**src/rtl/apb_master.sv**
```systemverilog
// apb_master: single-outstanding APB requester.
// Accepts one command on a valid/ready handshake, runs an APB SETUP/ACCESS
// transfer, and presents the result on a valid/ready response port.
//
// Parameters
//   ADDR_W  : APB address width
//   DATA_W  : APB data width
//   TIMEOUT : max ACCESS cycles before a forced error (0 disables, max 255)
//
// Ports
//   pclk, presetn                 : clock, async active-low reset
//   cmd_valid/cmd_ready           : command handshake
//   cmd_write/cmd_addr/cmd_wdata  : command payload
//   rsp_valid/rsp_ready           : response handshake
//   rsp_rdata/rsp_err             : response payload
//   psel/penable/pwrite/paddr/pwdata : APB request
//   prdata/pready/pslverr         : APB completer response
module apb_master #(
  parameter int unsigned ADDR_W  = 32,
  parameter int unsigned DATA_W  = 32,
  parameter int unsigned TIMEOUT = 16
) (
  input  logic              pclk,
  input  logic              presetn,
  input  logic              cmd_valid,
  output logic              cmd_ready,
  input  logic              cmd_write,
  input  logic [ADDR_W-1:0] cmd_addr,
  input  logic [DATA_W-1:0] cmd_wdata,
  output logic              rsp_valid,
  input  logic              rsp_ready,
  output logic [DATA_W-1:0] rsp_rdata,
  output logic              rsp_err,
  output logic              psel,
  output logic              penable,
  output logic              pwrite,
  output logic [ADDR_W-1:0] paddr,
  output logic [DATA_W-1:0] pwdata,
  input  logic [DATA_W-1:0] prdata,
  input  logic              pready,
  input  logic              pslverr
);

  typedef enum logic [1:0] {
    S_IDLE,
    S_SETUP,
    S_ACCESS,
    S_RESP
  } state_e;

  // Counter compare value; only meaningful when TIMEOUT != 0.
  localparam logic [7:0] TLIMIT = 8'(TIMEOUT - 1);

  state_e              state_q;
  logic [7:0]          tcnt_q;
  logic                pwrite_q;
  logic [ADDR_W-1:0]   paddr_q;
  logic [DATA_W-1:0]   pwdata_q;
  logic [DATA_W-1:0]   rsp_rdata_q;
  logic                rsp_err_q;
  logic                timeout_hit;

  assign timeout_hit = (TIMEOUT != 0) && (tcnt_q == TLIMIT);

  always_ff @(posedge pclk or negedge presetn) begin
    if (!presetn) begin
      state_q     <= S_IDLE;
      tcnt_q      <= '0;
      pwrite_q    <= 1'b0;
      paddr_q     <= '0;
      pwdata_q    <= '0;
      rsp_rdata_q <= '0;
      rsp_err_q   <= 1'b0;
    end else begin
      case (state_q)
        S_IDLE: begin
          if (cmd_valid) begin
            pwrite_q <= cmd_write;
            paddr_q  <= cmd_addr;
            pwdata_q <= cmd_wdata;
            tcnt_q   <= '0;
            state_q  <= S_SETUP;
          end
        end
        S_SETUP: begin
          state_q <= S_ACCESS;
        end
        S_ACCESS: begin
          // pready wins over a timeout expiring in the same cycle.
          if (pready) begin
            rsp_rdata_q <= pwrite_q ? '0 : prdata;
            rsp_err_q   <= pslverr;
            state_q     <= S_RESP;
          end else if (timeout_hit) begin
            rsp_rdata_q <= '0;
            rsp_err_q   <= 1'b1;
            state_q     <= S_RESP;
          end else begin
            tcnt_q <= tcnt_q + 8'd1;
          end
        end
        S_RESP: begin
          if (rsp_ready) begin
            state_q <= S_IDLE;
          end
        end
        default: state_q <= S_IDLE;
      endcase
    end
  end

  // Control strobes decoded straight from the registered state.
  assign cmd_ready = (state_q == S_IDLE);
  assign psel      = (state_q == S_SETUP) || (state_q == S_ACCESS);
  assign penable   = (state_q == S_ACCESS);
  assign rsp_valid = (state_q == S_RESP);
  assign pwrite    = pwrite_q;
  assign paddr     = paddr_q;
  assign pwdata    = pwdata_q;
  assign rsp_rdata = rsp_rdata_q;
  assign rsp_err   = rsp_err_q;

endmodule

```
**config.mk**
```make
export PLATFORM = asap7
export DESIGN_NAME = apb_master
export DESIGN_NICKNAME = d
export VERILOG_FILES = /design/src/rtl/apb_master.sv
export SDC_FILE = /design/constraint.sdc
export NUM_CORES = 1
export LEC_CHECK = 0
export ABC_AREA = 1
export BUFFER_PORTS_ARGS = -buffer_cell BUFx3_ASAP7_75t_R
export CAP_MARGIN = 10
export CORE_ASPECT_RATIO = 0.8
export CORE_MARGIN = 1
export CORE_UTILIZATION = 50
export CORNER = TC
export CTS_CLUSTER_SIZE = 10
export DETAILED_ROUTE_END_ITERATION = 10
export HOLD_SLACK_MARGIN = 10.0
export PLACE_DENSITY = 0.8
export SLEW_MARGIN = 10
export SYNTH_ARGS = -nofsm -noshare
export SYNTH_HDL_FRONTEND = slang
export SYNTH_SLANG_ARGS = --single-unit
```
**constraint.sdc**
```tcl
# times in ps, capacitances in fF
create_clock -name pclk -period 320 [get_ports pclk]
set_input_delay 32 -clock pclk [delete_from_list [all_inputs] [get_ports pclk]]
set_output_delay 32 -clock pclk [all_outputs]
set_load 5 [all_outputs]
```
==> impl_metrics.env, run 1 <==
export IMPL_run_status="completed"
export IMPL_timing_worst_slew_pin_value_ps=186.5
export IMPL_slowest_delay_ps=66
export IMPL_critical_path_top_delay_family="buffers and inverters"
export IMPL_ys_dominant_reg_cell="DFFASRHQNx1_ASAP7_75t_R"
export IMPL_power_ir_vdd_worst_mv=8.098
export IMPL_floorplan_die_area_um2=200.9
export IMPL_power_static_leakage_uw=0.08438
export IMPL_m4_wirelength_um=303
export IMPL_post_synth_instance_area_um2=73.99
export IMPL_endpoint_kind="output pin"
export IMPL_period_needed_ps=306.5
export IMPL_detail_route_wirelength_m2_um=648
export IMPL_startpoint_to_endpoint_class_of_the_critical_path="reg -> out"
export IMPL_drtPass1Iterations=3
export IMPL_final_layout_size_suffix_gt1_frac=0.4711
export IMPL_grt_setup_unrepaired="false"
export IMPL_clk_insertion_delay_late_ps=67
export IMPL_timing_slew_headroom=0.4171
export IMPL_yosysSeqAreaShare=0.5533
export IMPL_numPortBuffers=204
export IMPL_finalWeightedCongestion=0.5914
export IMPL_worst_endpoint_required_ps=288
export IMPL_synthesis_area_per_instance_um2=0.1437
export IMPL_cp_slowest_cell="DFFASRHQNx1_ASAP7_75t_R"
export IMPL_tritoncts_clock_tree="built"
export IMPL_vias=7009
export IMPL_fp_coreArea_um2=146.4
export IMPL_timing_critical_path_arrival_ps=275
export IMPL_min_path_type="in -> async"
export IMPL_most_common_layout_cells="BUFx3_ASAP7_75t_R, BUFx2_ASAP7_75t_R, INVx1_ASAP7_75t_R"
export IMPL_timing_reg2reg_setup_slack_ps=32
export IMPL_place_ws_ps=43.82
export IMPL_total_power_uw=2218
export IMPL_worst_path_max_fanout=66
export IMPL_post_drt_via_cell_ratio=6.378
export IMPL_antenna_cells_inserted=0
export IMPL_boundaryPins=205
export IMPL_post_synth_num_cell_types=26
export IMPL_crit_path_start_kind="flip-flop"
export IMPL_starting_density_of_the_core=0.5055
export IMPL_finalHoldViolCount=0
export IMPL_finalWirelength_um=2077
export IMPL_timing_critical_path_buf_inv=2
export IMPL_synth_warning_count=1
export IMPL_drt_first_iter_violations=167
export IMPL_max_cap_viol_count=0
export IMPL_cp_cell_sequence="AND2x2 > BUFx6f > BUFx3"
export IMPL_antenna_left=0
export IMPL_cts_repair_resized=0
export IMPL_worst_setup_hold_path_clk_slew_ps=30
export IMPL_all_layer_global_routing_usage=0.1250
export IMPL_finalHoldWorstSlack_ps=13.11
export IMPL_power_per_cell_area_mw_per_mm2=19570
export IMPL_sequential_cell_area_um2=40.94
export IMPL_final_net_count=1117
export IMPL_clockRootBuffer="BUFx4_ASAP7_75t_R"
export IMPL_clkSinkCount=108
export IMPL_post_route_clock_skew_ps=4.323
export IMPL_grt_first_pass_wirelength_um=3226
export IMPL_detailedPlacementHpwl_um=1311
export IMPL_area_growth_synth_to_finish_pct=53.16
export IMPL_grt_start_max_net_pins=67
export IMPL_timing_final_ws_setup_ps=13.47
export IMPL_die_span_x_um=15.60
export IMPL_synth_ff_latch_count=108
export IMPL_mostFrequentLayoutCell="BUFx3_ASAP7_75t_R"
export IMPL_r2r_worst_path_cells=6
export IMPL_wl_per_cell_um=1.890
export IMPL_footprint_of_the_multi_input_gates_um2=24.93
export IMPL_clk_path_buf_depth=2
export IMPL_achievable_frequency_mhz=3262
export IMPL_min_period_over_period=0.9579
export IMPL_die_height_um=12.88
export IMPL_cp_num_cells=3
export IMPL_route_detailed_drc=0
export IMPL_final_setup_violation_count=0
export IMPL_route_m3_wl_um=1012
export IMPL_synth_async_sr_flop_share=1.000
export IMPL_setup_tns_final_ps=0
export IMPL_postSynthCellCount=515
export IMPL_globalRoute_totalOverflow=0
export IMPL_clock_tree_htree_level_count=3
export IMPL_cts_buffers_inserted=9
export IMPL_first_global_vias=6509
export IMPL_maxSlewViolCount=0
export IMPL_filler_cell_count=623
export IMPL_placementRows=40
==> through the flow <==
stage                     utilization  std cells  area [µm²]
final                          0.7742       1099       113.3
after global routing           0.7742       1099       113.3
after CTS                      0.7646       1080       111.9
after detailed placement       0.6641        883       97.22
after global placement         0.6641        883       97.22
after floorplan                     -        622       78.67
==> cell usage after synthesis, types with 3 or more instances <==
cell type                number  area share
INVx1_ASAP7_75t_R           110       0.065
DFFASRHQNx1_ASAP7_75t_R     108        0.55
AO21x1_ASAP7_75t_R           74       0.087
AND3x1_ASAP7_75t_R           66       0.078
AND4x1_ASAP7_75t_R           32       0.044
AO21x2_ASAP7_75t_R           29       0.040
BUFx2_ASAP7_75t_R            28       0.028
OAI21x1_ASAP7_75t_R          11       0.017
NAND2x1_ASAP7_75t_R           9       0.011
NAND3x1_ASAP7_75t_R           8       0.017
AND2x2_ASAP7_75t_R            6      0.0071
NOR2x1_ASAP7_75t_R            6      0.0071
BUFx6f_ASAP7_75t_R            5      0.0099
BUFx3_ASAP7_75t_R             3      0.0035
OA21x2_ASAP7_75t_R            3      0.0041
==> power by group <==
part / switching [µW] / internal (µW)
combinational: 783 / 539
sequential: 62.3 / 635
clock: 133 / 65.5
total: 978 / 1240
==> path summary, 6_finish.rpt <==
check | from | to
max reg2reg | tcnt_q[0]$_DFFE_PN0P_ | rsp_rdata[8]$_DFFE_PN0P_
max in group asynchronous | presetn | pwdata[30]$_DFFE_PN0P_
min reg2reg | rsp_err$_DFFE_PN0P_ | rsp_err$_DFFE_PN0P_
max | state_q[0]$_DFFE_PN0P_ | cmd_ready
min | presetn | rsp_rdata[28]$_DFFE_PN0P_
min in group pclk | prdata[5] | rsp_rdata[5]$_DFFE_PN0P_
==> logic make-up (layout without fill, tap and decap cells) <==
logic type,count (synthesis),count (layout),synth area share
and+or+nand+nor,136,136,0.1809
AOI/OAI and AO/OA,120,120,0.1539
buffers and inverters,149,546,0.1092
other,1,108,0.0005911
xor gates and xnor gates,1,1,0.002167
DFF,108,108,0.5533
==> worst min-delay path, stage by stage <==
cell and delay (ps):
BUFx2_ASAP7_75t_R 13, BUFx2_ASAP7_75t_R 16, BUFx3_ASAP7_75t_R 22, BUFx10_ASAP7_75t_R 30
==> state kept, by name (all words and copies together), names as in the netlist <==
register / cells
pwrite: 1
state_q: 2
paddr: 32
pwdata: 32
rsp_rdata: 32
rsp_err: 1
tcnt_q: 8
==> routing by layer <==
metal,track usage,vias to the layer above
M1,-,2551
M7,0,-
M3,0.2532,675
M6,0,0
M4,0.05633,130
M5,0.04204,4
M2,0.2648,3649
==> final cells by class <==
class                           instances  area share
Sequential cell                       108      0.3613
Timing Repair Buffer                  418      0.2996
Multi-Input combinational cell        257      0.2200
Inverter                              112     0.04348
Tie cell                              108     0.04168
Tap cell                               80     0.02058
Clock buffer                           11    0.009392
Clock inverter                          5    0.003988
==> timing repair <==
item	4_1_cts	5_1_grt
hold endpoints to repair	142	14
endpoints found under the setup margin	0	1
hold buffers	181	18
setup buffers	0	1
(Power assumes the default switching activity.)
==> run 2, diff against run 1 <==
--- a/config.mk
+++ b/config.mk
@@ -10,12 +10,12 @@
 export CAP_MARGIN = 10
 export CORE_ASPECT_RATIO = 0.8
 export CORE_MARGIN = 1
-export CORE_UTILIZATION = 50
+export CORE_UTILIZATION = 51
 export CORNER = TC
 export CTS_CLUSTER_SIZE = 10
 export DETAILED_ROUTE_END_ITERATION = 10
 export HOLD_SLACK_MARGIN = 10.0
-export PLACE_DENSITY = 0.8
+export PLACE_DENSITY = 0.81
 export SLEW_MARGIN = 10
 export SYNTH_ARGS = -nofsm -noshare
 export SYNTH_HDL_FRONTEND = slang
==> impl_metrics.env, run 2 (synthesized netlist as in run 1, its figures left out) <==
export IMPL_run_status="completed"
export IMPL_endpoint_kind="output pin"
export IMPL_cts_buffers_inserted=9
export IMPL_tritoncts_clock_tree="built"
export IMPL_postLayoutCellArea_um2=114.1
export IMPL_dpl_cell_count=880
export IMPL_finalWirelength_um=2035
export IMPL_clockRootBuffer="BUFx4_ASAP7_75t_R"
export IMPL_vias=7037
export IMPL_max_cap_viol_count=0
export IMPL_post_route_clock_skew_ps=5.723
export IMPL_detail_route_wirelength_m2_um=668
export IMPL_final_layout_size_suffix_gt1_frac=0.4731
export IMPL_first_global_vias=6481
export IMPL_grt_setup_unrepaired="false"
export IMPL_post_drt_via_cell_ratio=6.391
export IMPL_clk_insertion_delay_late_ps=69
export IMPL_drt_first_iter_violations=230
export IMPL_clkSinkCount=108
export IMPL_die_span_x_um=15.47
export IMPL_all_layer_global_routing_usage=0.1226
export IMPL_floorplan_die_area_um2=197.5
export IMPL_power_ir_vdd_worst_mv=6.534
export IMPL_worst_setup_hold_path_clk_slew_ps=33
export IMPL_power_static_leakage_uw=0.08569
export IMPL_m4_wirelength_um=269
export IMPL_drtPass1Iterations=4
export IMPL_timing_critical_path_arrival_ps=274
export IMPL_most_common_layout_cells="BUFx3_ASAP7_75t_R, BUFx2_ASAP7_75t_R, INVx1_ASAP7_75t_R"
export IMPL_worst_path_max_fanout=42
export IMPL_final_setup_violation_count=0
export IMPL_setup_tns_final_ps=0
export IMPL_clock_tree_htree_level_count=3
export IMPL_timing_rr_start="tcnt_q[0]$_DFFE_PN0P_"
export IMPL_min_period_over_period=0.9554
export IMPL_timing_worst_slew_pin_value_ps=183.9
export IMPL_detailedPlacementHpwl_um=1247
export IMPL_min_path_type="in -> reg"
export IMPL_route_detailed_drc=0
export IMPL_period_needed_ps=305.7
export IMPL_boundaryPins=205
export IMPL_timing_reg2reg_setup_slack_ps=47
export IMPL_critical_path_endpoint="cmd_ready"
export IMPL_achievable_frequency_mhz=3271
export IMPL_area_growth_synth_to_finish_pct=54.27
export IMPL_fp_coreArea_um2=141.0
export IMPL_numPortBuffers=204
export IMPL_r2r_worst_path_cells=6
export IMPL_finalHoldViolCount=0
export IMPL_die_height_um=12.77
export IMPL_clk_path_buf_depth=2
export IMPL_grt_first_pass_wirelength_um=3177
export IMPL_final_instance_count_excl_fill=1101
export IMPL_maxSlewViolCount=0
export IMPL_placementRows=39
export IMPL_timing_slew_headroom=0.4252
export IMPL_finalWeightedCongestion=0.5907
export IMPL_crit_path_start_kind="flip-flop"
export IMPL_cp_startpoint="state_q[1]$_DFFE_PN0P_"
export IMPL_grt_start_max_net_pins=65
export IMPL_startpoint_to_endpoint_class_of_the_critical_path="reg -> out"
export IMPL_antenna_left=0
export IMPL_route_m3_wl_um=998
export IMPL_mostFrequentLayoutCell="BUFx3_ASAP7_75t_R"
export IMPL_worst_endpoint_required_ps=288
export IMPL_power_per_cell_area_mw_per_mm2=19830
export IMPL_final_net_count=1121
export IMPL_dpl_instance_area_um2=97.07
export IMPL_total_power_uw=2264
export IMPL_globalRoute_totalOverflow=0
export IMPL_wl_per_cell_um=1.848
export IMPL_antenna_cells_inserted=0
export IMPL_rr_endpoint="rsp_rdata[15]$_DFFE_PN0P_"
export IMPL_starting_density_of_the_core=0.5247
==> run 2: cell types whose count changed in the layout (fill, tap and decap cells not counted), sizes merged <==
cell  before  now
BUF      429  434
INV      117  116
==> run 2: routing by layer <==
metal / global-route usage / part of all wire / vias up
M4: 0.04933 / 0.13 / 133
M5: 0.03835 / 0.049 / 0
M3: 0.2480 / 0.49 / 642
M7: 0 / 0 / -
M1: - / - / 2559
M2: 0.2686 / 0.33 / 3703
M6: 0 / 0 / 0
==> run 2: how the worst min path moves through the flow <==
stage	startpoint	end	slack [ps]	cells after the start
floorplan	presetn	paddr[0]$_DFFE_PN0P_	11	0
global placement	rsp_err$_DFFE_PN0P_	rsp_err$_DFFE_PN0P_	58	1
detailed placement	presetn	paddr[19]$_DFFE_PN0P_	58	1
CTS	prdata[2]	rsp_rdata[2]$_DFFE_PN0P_	-6	3
global route	prdata[4]	rsp_rdata[4]$_DFFE_PN0P_	10	4
finish	prdata[4]	rsp_rdata[4]$_DFFE_PN0P_	13	4
==> run 2: through the flow <==
stage / setup WS [ps] / hold WS, ps / utilization
after floorplan: 71.96 / 10.84 / -
after global placement: 62.84 / 57.77 / 0.6884
after detailed placement: 57.37 / 57.82 / 0.6884
after CTS: 0.9043 / -6.048 / 0.7968
after global routing: 0.4995 / 10.17 / 0.8095
final: 14.27 / 12.65 / 0.8095
==> run 2: cell type report <==
cell class,count,area [µm²]
clock buffers,12,1.531
clock inverters,4,0.4520
fillers,577,26.87
inverters,112,4.957
multi-input cells,257,24.93
flip-flops and latches,108,40.94
well taps,78,2.274
tie cells,108,4.724
repair buffers,422,34.34
==> run 2: timing repair <==
action	in CTS	in global routing
resized for setup	1	4
hold buffers	180	21
setup buffers	2	2
endpoints found under the setup margin	2	2
hold endpoints to repair	142	23
==> run 2: power breakdown <==
group	internal, µW	switching (µW)	total (µW)
clock	99.0	140	239
combinational	545	780	1330
sequential	635	64.0	699
==> run 2: worst max-delay path: stages (launching register included) <==
cell and delay [ps]:
DFFASRHQNx1_ASAP7_75t_R 76, AND2x2_ASAP7_75t_R 35, BUFx4f_ASAP7_75t_R 39, BUFx4f_ASAP7_75t_R 40
==> run 3, diff against run 2 <==
--- a/config.mk
+++ b/config.mk
@@ -12,11 +12,12 @@
 export CORE_MARGIN = 1
 export CORE_UTILIZATION = 51
 export CORNER = TC
+export CTS_BUF_LIST = BUFx16f_ASAP7_75t_R
 export CTS_CLUSTER_SIZE = 10
 export DETAILED_ROUTE_END_ITERATION = 10
 export HOLD_SLACK_MARGIN = 10.0
 export PLACE_DENSITY = 0.81
-export SLEW_MARGIN = 10
+export SLEW_MARGIN = 20
 export SYNTH_ARGS = -nofsm -noshare
 export SYNTH_HDL_FRONTEND = slang
 export SYNTH_SLANG_ARGS = --single-unit
==> impl_metrics.env, run 3 (synthesized netlist as in run 1, its figures left out) <==
export IMPL_starting_density_of_the_core=0.5247
export IMPL_drt_first_iter_violations=178
export IMPL_timing_worst_slew_pin_value_ps=138.4
export IMPL_detailedPlacementHpwl_um=1247
export IMPL_finalWirelength_um=1679
export IMPL_power_share_combinational=0.539
export IMPL_floorplan_die_area_um2=197.5
export IMPL_mostFrequentLayoutCell="BUFx3_ASAP7_75t_R"
export IMPL_cts_buffers_inserted=9
export IMPL_all_layer_global_routing_usage=0.1031
export IMPL_clockRootBuffer="BUFx16f_ASAP7_75t_R"
export IMPL_achievable_frequency_mhz=3327
export IMPL_grt_first_pass_wirelength_um=2687
export IMPL_startpoint_to_endpoint_class_of_the_critical_path="reg -> out"
export IMPL_numPortBuffers=204
export IMPL_run_status="completed"
export IMPL_worst_setup_hold_path_clk_slew_ps=13
export IMPL_worst_endpoint_required_ps=288
export IMPL_clkSinkCount=108
export IMPL_power_static_leakage_uw=0.07434
export IMPL_worst_path_max_fanout=16
export IMPL_timing_slew_headroom=0.5674
export IMPL_wl_per_cell_um=1.870
export IMPL_r2r_worst_path_cells=6
export IMPL_antenna_cells_inserted=0
export IMPL_globalRoute_totalOverflow=0
export IMPL_min_period_over_period=0.9393
export IMPL_crit_path_start_kind="flip-flop"
export IMPL_timing_critical_path_arrival_ps=269
export IMPL_drtPass1Iterations=3
export IMPL_grt_setup_unrepaired="false"
export IMPL_die_span_x_um=15.47
export IMPL_power_per_cell_area_mw_per_mm2=23080
export IMPL_internal_pwr_total_uw=1350
export IMPL_clk_path_buf_depth=2
export IMPL_clock_power_share=0.157
export IMPL_finalHoldWorstSlack_ps=14.26
export IMPL_max_cap_viol_count=0
export IMPL_timing_rr_start="tcnt_q[0]$_DFFE_PN0P_"
export IMPL_grt_start_max_net_pins=65
export IMPL_placementRows=39
export IMPL_min_from="cmd_addr[20]"
export IMPL_die_height_um=12.77
export IMPL_power_net_switching_uw=974.6
export IMPL_clk_insertion_delay_late_ps=49
export IMPL_final_net_count=918
export IMPL_holdPathStages=3
export IMPL_power_share_switching=0.4192
export IMPL_power_ir_vdd_worst_mv=6.931
export IMPL_filler_cell_count=725
export IMPL_maxSlewViolCount=0
export IMPL_first_global_vias=5488
export IMPL_route_detailed_drc=0
export IMPL_timing_reg2reg_setup_slack_ps=47
export IMPL_finalHoldViolCount=0
export IMPL_rr_endpoint="rsp_rdata[15]$_DFFE_PN0P_"
export IMPL_vias=5924
export IMPL_antenna_left=0
export IMPL_post_drt_via_cell_ratio=6.597
export IMPL_endpoint_kind="output pin"
export IMPL_area_growth_synth_to_finish_pct=36.16
export IMPL_final_setup_violation_count=0
export IMPL_fp_coreArea_um2=141.0
export IMPL_post_route_clock_skew_ps=4.525
export IMPL_hold_path_end="paddr[20]$_DFFE_PN0P_"
export IMPL_min_path_type="in -> reg"
export IMPL_finalWeightedCongestion=0.5907
export IMPL_power_share_of_the_sequential_group=0.304
export IMPL_setup_tns_final_ps=0
export IMPL_total_power_uw=2325
export IMPL_tritoncts_clock_tree="built"
export IMPL_period_needed_ps=300.6
export IMPL_most_common_layout_cells="BUFx3_ASAP7_75t_R, INVx1_ASAP7_75t_R, DFFASRHQNx1_ASAP7_75t_R, TIEHIx1_ASAP7_75t_R, AO21x1_ASAP7_75t_R"
export IMPL_final_layout_size_suffix_gt1_frac=0.3427
export IMPL_clock_tree_htree_level_count=3
export IMPL_boundaryPins=205
==> run 3: changes by cell type in the layout (fill, tap and decap cells not counted), moves of 2 or more <==
cell	previous run	this run
BUFx4f_ASAP7_75t_R	2	0
BUFx3_ASAP7_75t_R	214	211
BUFx2_ASAP7_75t_R	201	2
INVx2_ASAP7_75t_R	1	5
BUFx10_ASAP7_75t_R	3	0
BUFx4_ASAP7_75t_R	9	1
BUFx16f_ASAP7_75t_R	0	9
==> run 3: cell type report <==
| class | instances | area, µm² | share of cell area |
|---|---|---|---|
| Sequential cell | 108 | 40.94 | 0.4064 |
| Multi-Input combinational cell | 257 | 24.93 | 0.2475 |
| Timing Repair Buffer | 219 | 19.44 | 0.1929 |
| Inverter | 112 | 4.928 | 0.04891 |
| Tie cell | 108 | 4.724 | 0.04689 |
| Clock buffer | 9 | 2.887 | 0.02865 |
| Tap cell | 78 | 2.274 | 0.02258 |
| Clock inverter | 7 | 0.6269 | 0.006223 |
==> run 3: through the flow <==
stage	area, µm²	utilization	instances	worst slack [ps]
final	100.7	0.7144	898	19.42
after global routing	100.7	0.7144	898	7.789
after CTS	100.7	0.7143	898	19.90
after detailed placement	97.07	0.6884	880	57.37
after global placement	97.07	0.6884	880	62.84
after floorplan	78.67	-	622	71.96
==> run 3: repair_timing <==
action                                  CTS  global route
resized for setup                         0             1
hold buffers                              2             0
endpoints found under the setup margin    0             1
endpoints found under the hold margin    43             0
setup buffers                             0             0
==> run 3: power by group through the flow <==
stage | Sequential [µW] | Clock, µW | Combinational, µW
finish | 706 | 366 | 1250
global placement | 711 | 0 | 1240
global route | 715 | 379 | 1300
floorplan | 708 | 0 | 882
CTS | 708 | 367 | 1260
detailed placement | 714 | 0 | 1250
==> run 3: worst max-delay path by stage <==
stage	start	end	slack (ps)
2_1_floorplan	tcnt_q[0]$_DFFE_PN0P_	rsp_rdata[22]$_DFFE_PN0P_	72
4_1_cts	state_q[0]$_DFFE_PN0P_	cmd_ready	20
6_report	state_q[0]$_DFFE_PN0P_	penable	19
5_1_grt	state_q[0]$_DFFE_PN0P_	penable	8
3_3_place_gp	tcnt_q[0]$_DFFE_PN0P_	rsp_rdata[12]$_DFFE_PN0P_	63
3_5_place_dp	tcnt_q[0]$_DFFE_PN0P_	rsp_rdata[15]$_DFFE_PN0P_	57
==> run 3: routing by layer <==
metal | up-vias | track usage | wire [µm]
M5 | 2 | 0.03772 | 93
M3 | 507 | 0.1811 | 741
M7 | - | 0 | 0
M6 | 2 | 0 | 0
M1 | 2153 | - | -
M2 | 3134 | 0.2504 | 625
M4 | 126 | 0.04520 | 218
==> run 3: worst max-delay path, cell delays in order (launching register included) <==
cell                     delay [ps]
DFFASRHQNx1_ASAP7_75t_R          80
NAND2x2_ASAP7_75t_R              32
INVx2_ASAP7_75t_R                35
BUFx6f_ASAP7_75t_R               36
BUFx3_ASAP7_75t_R                28
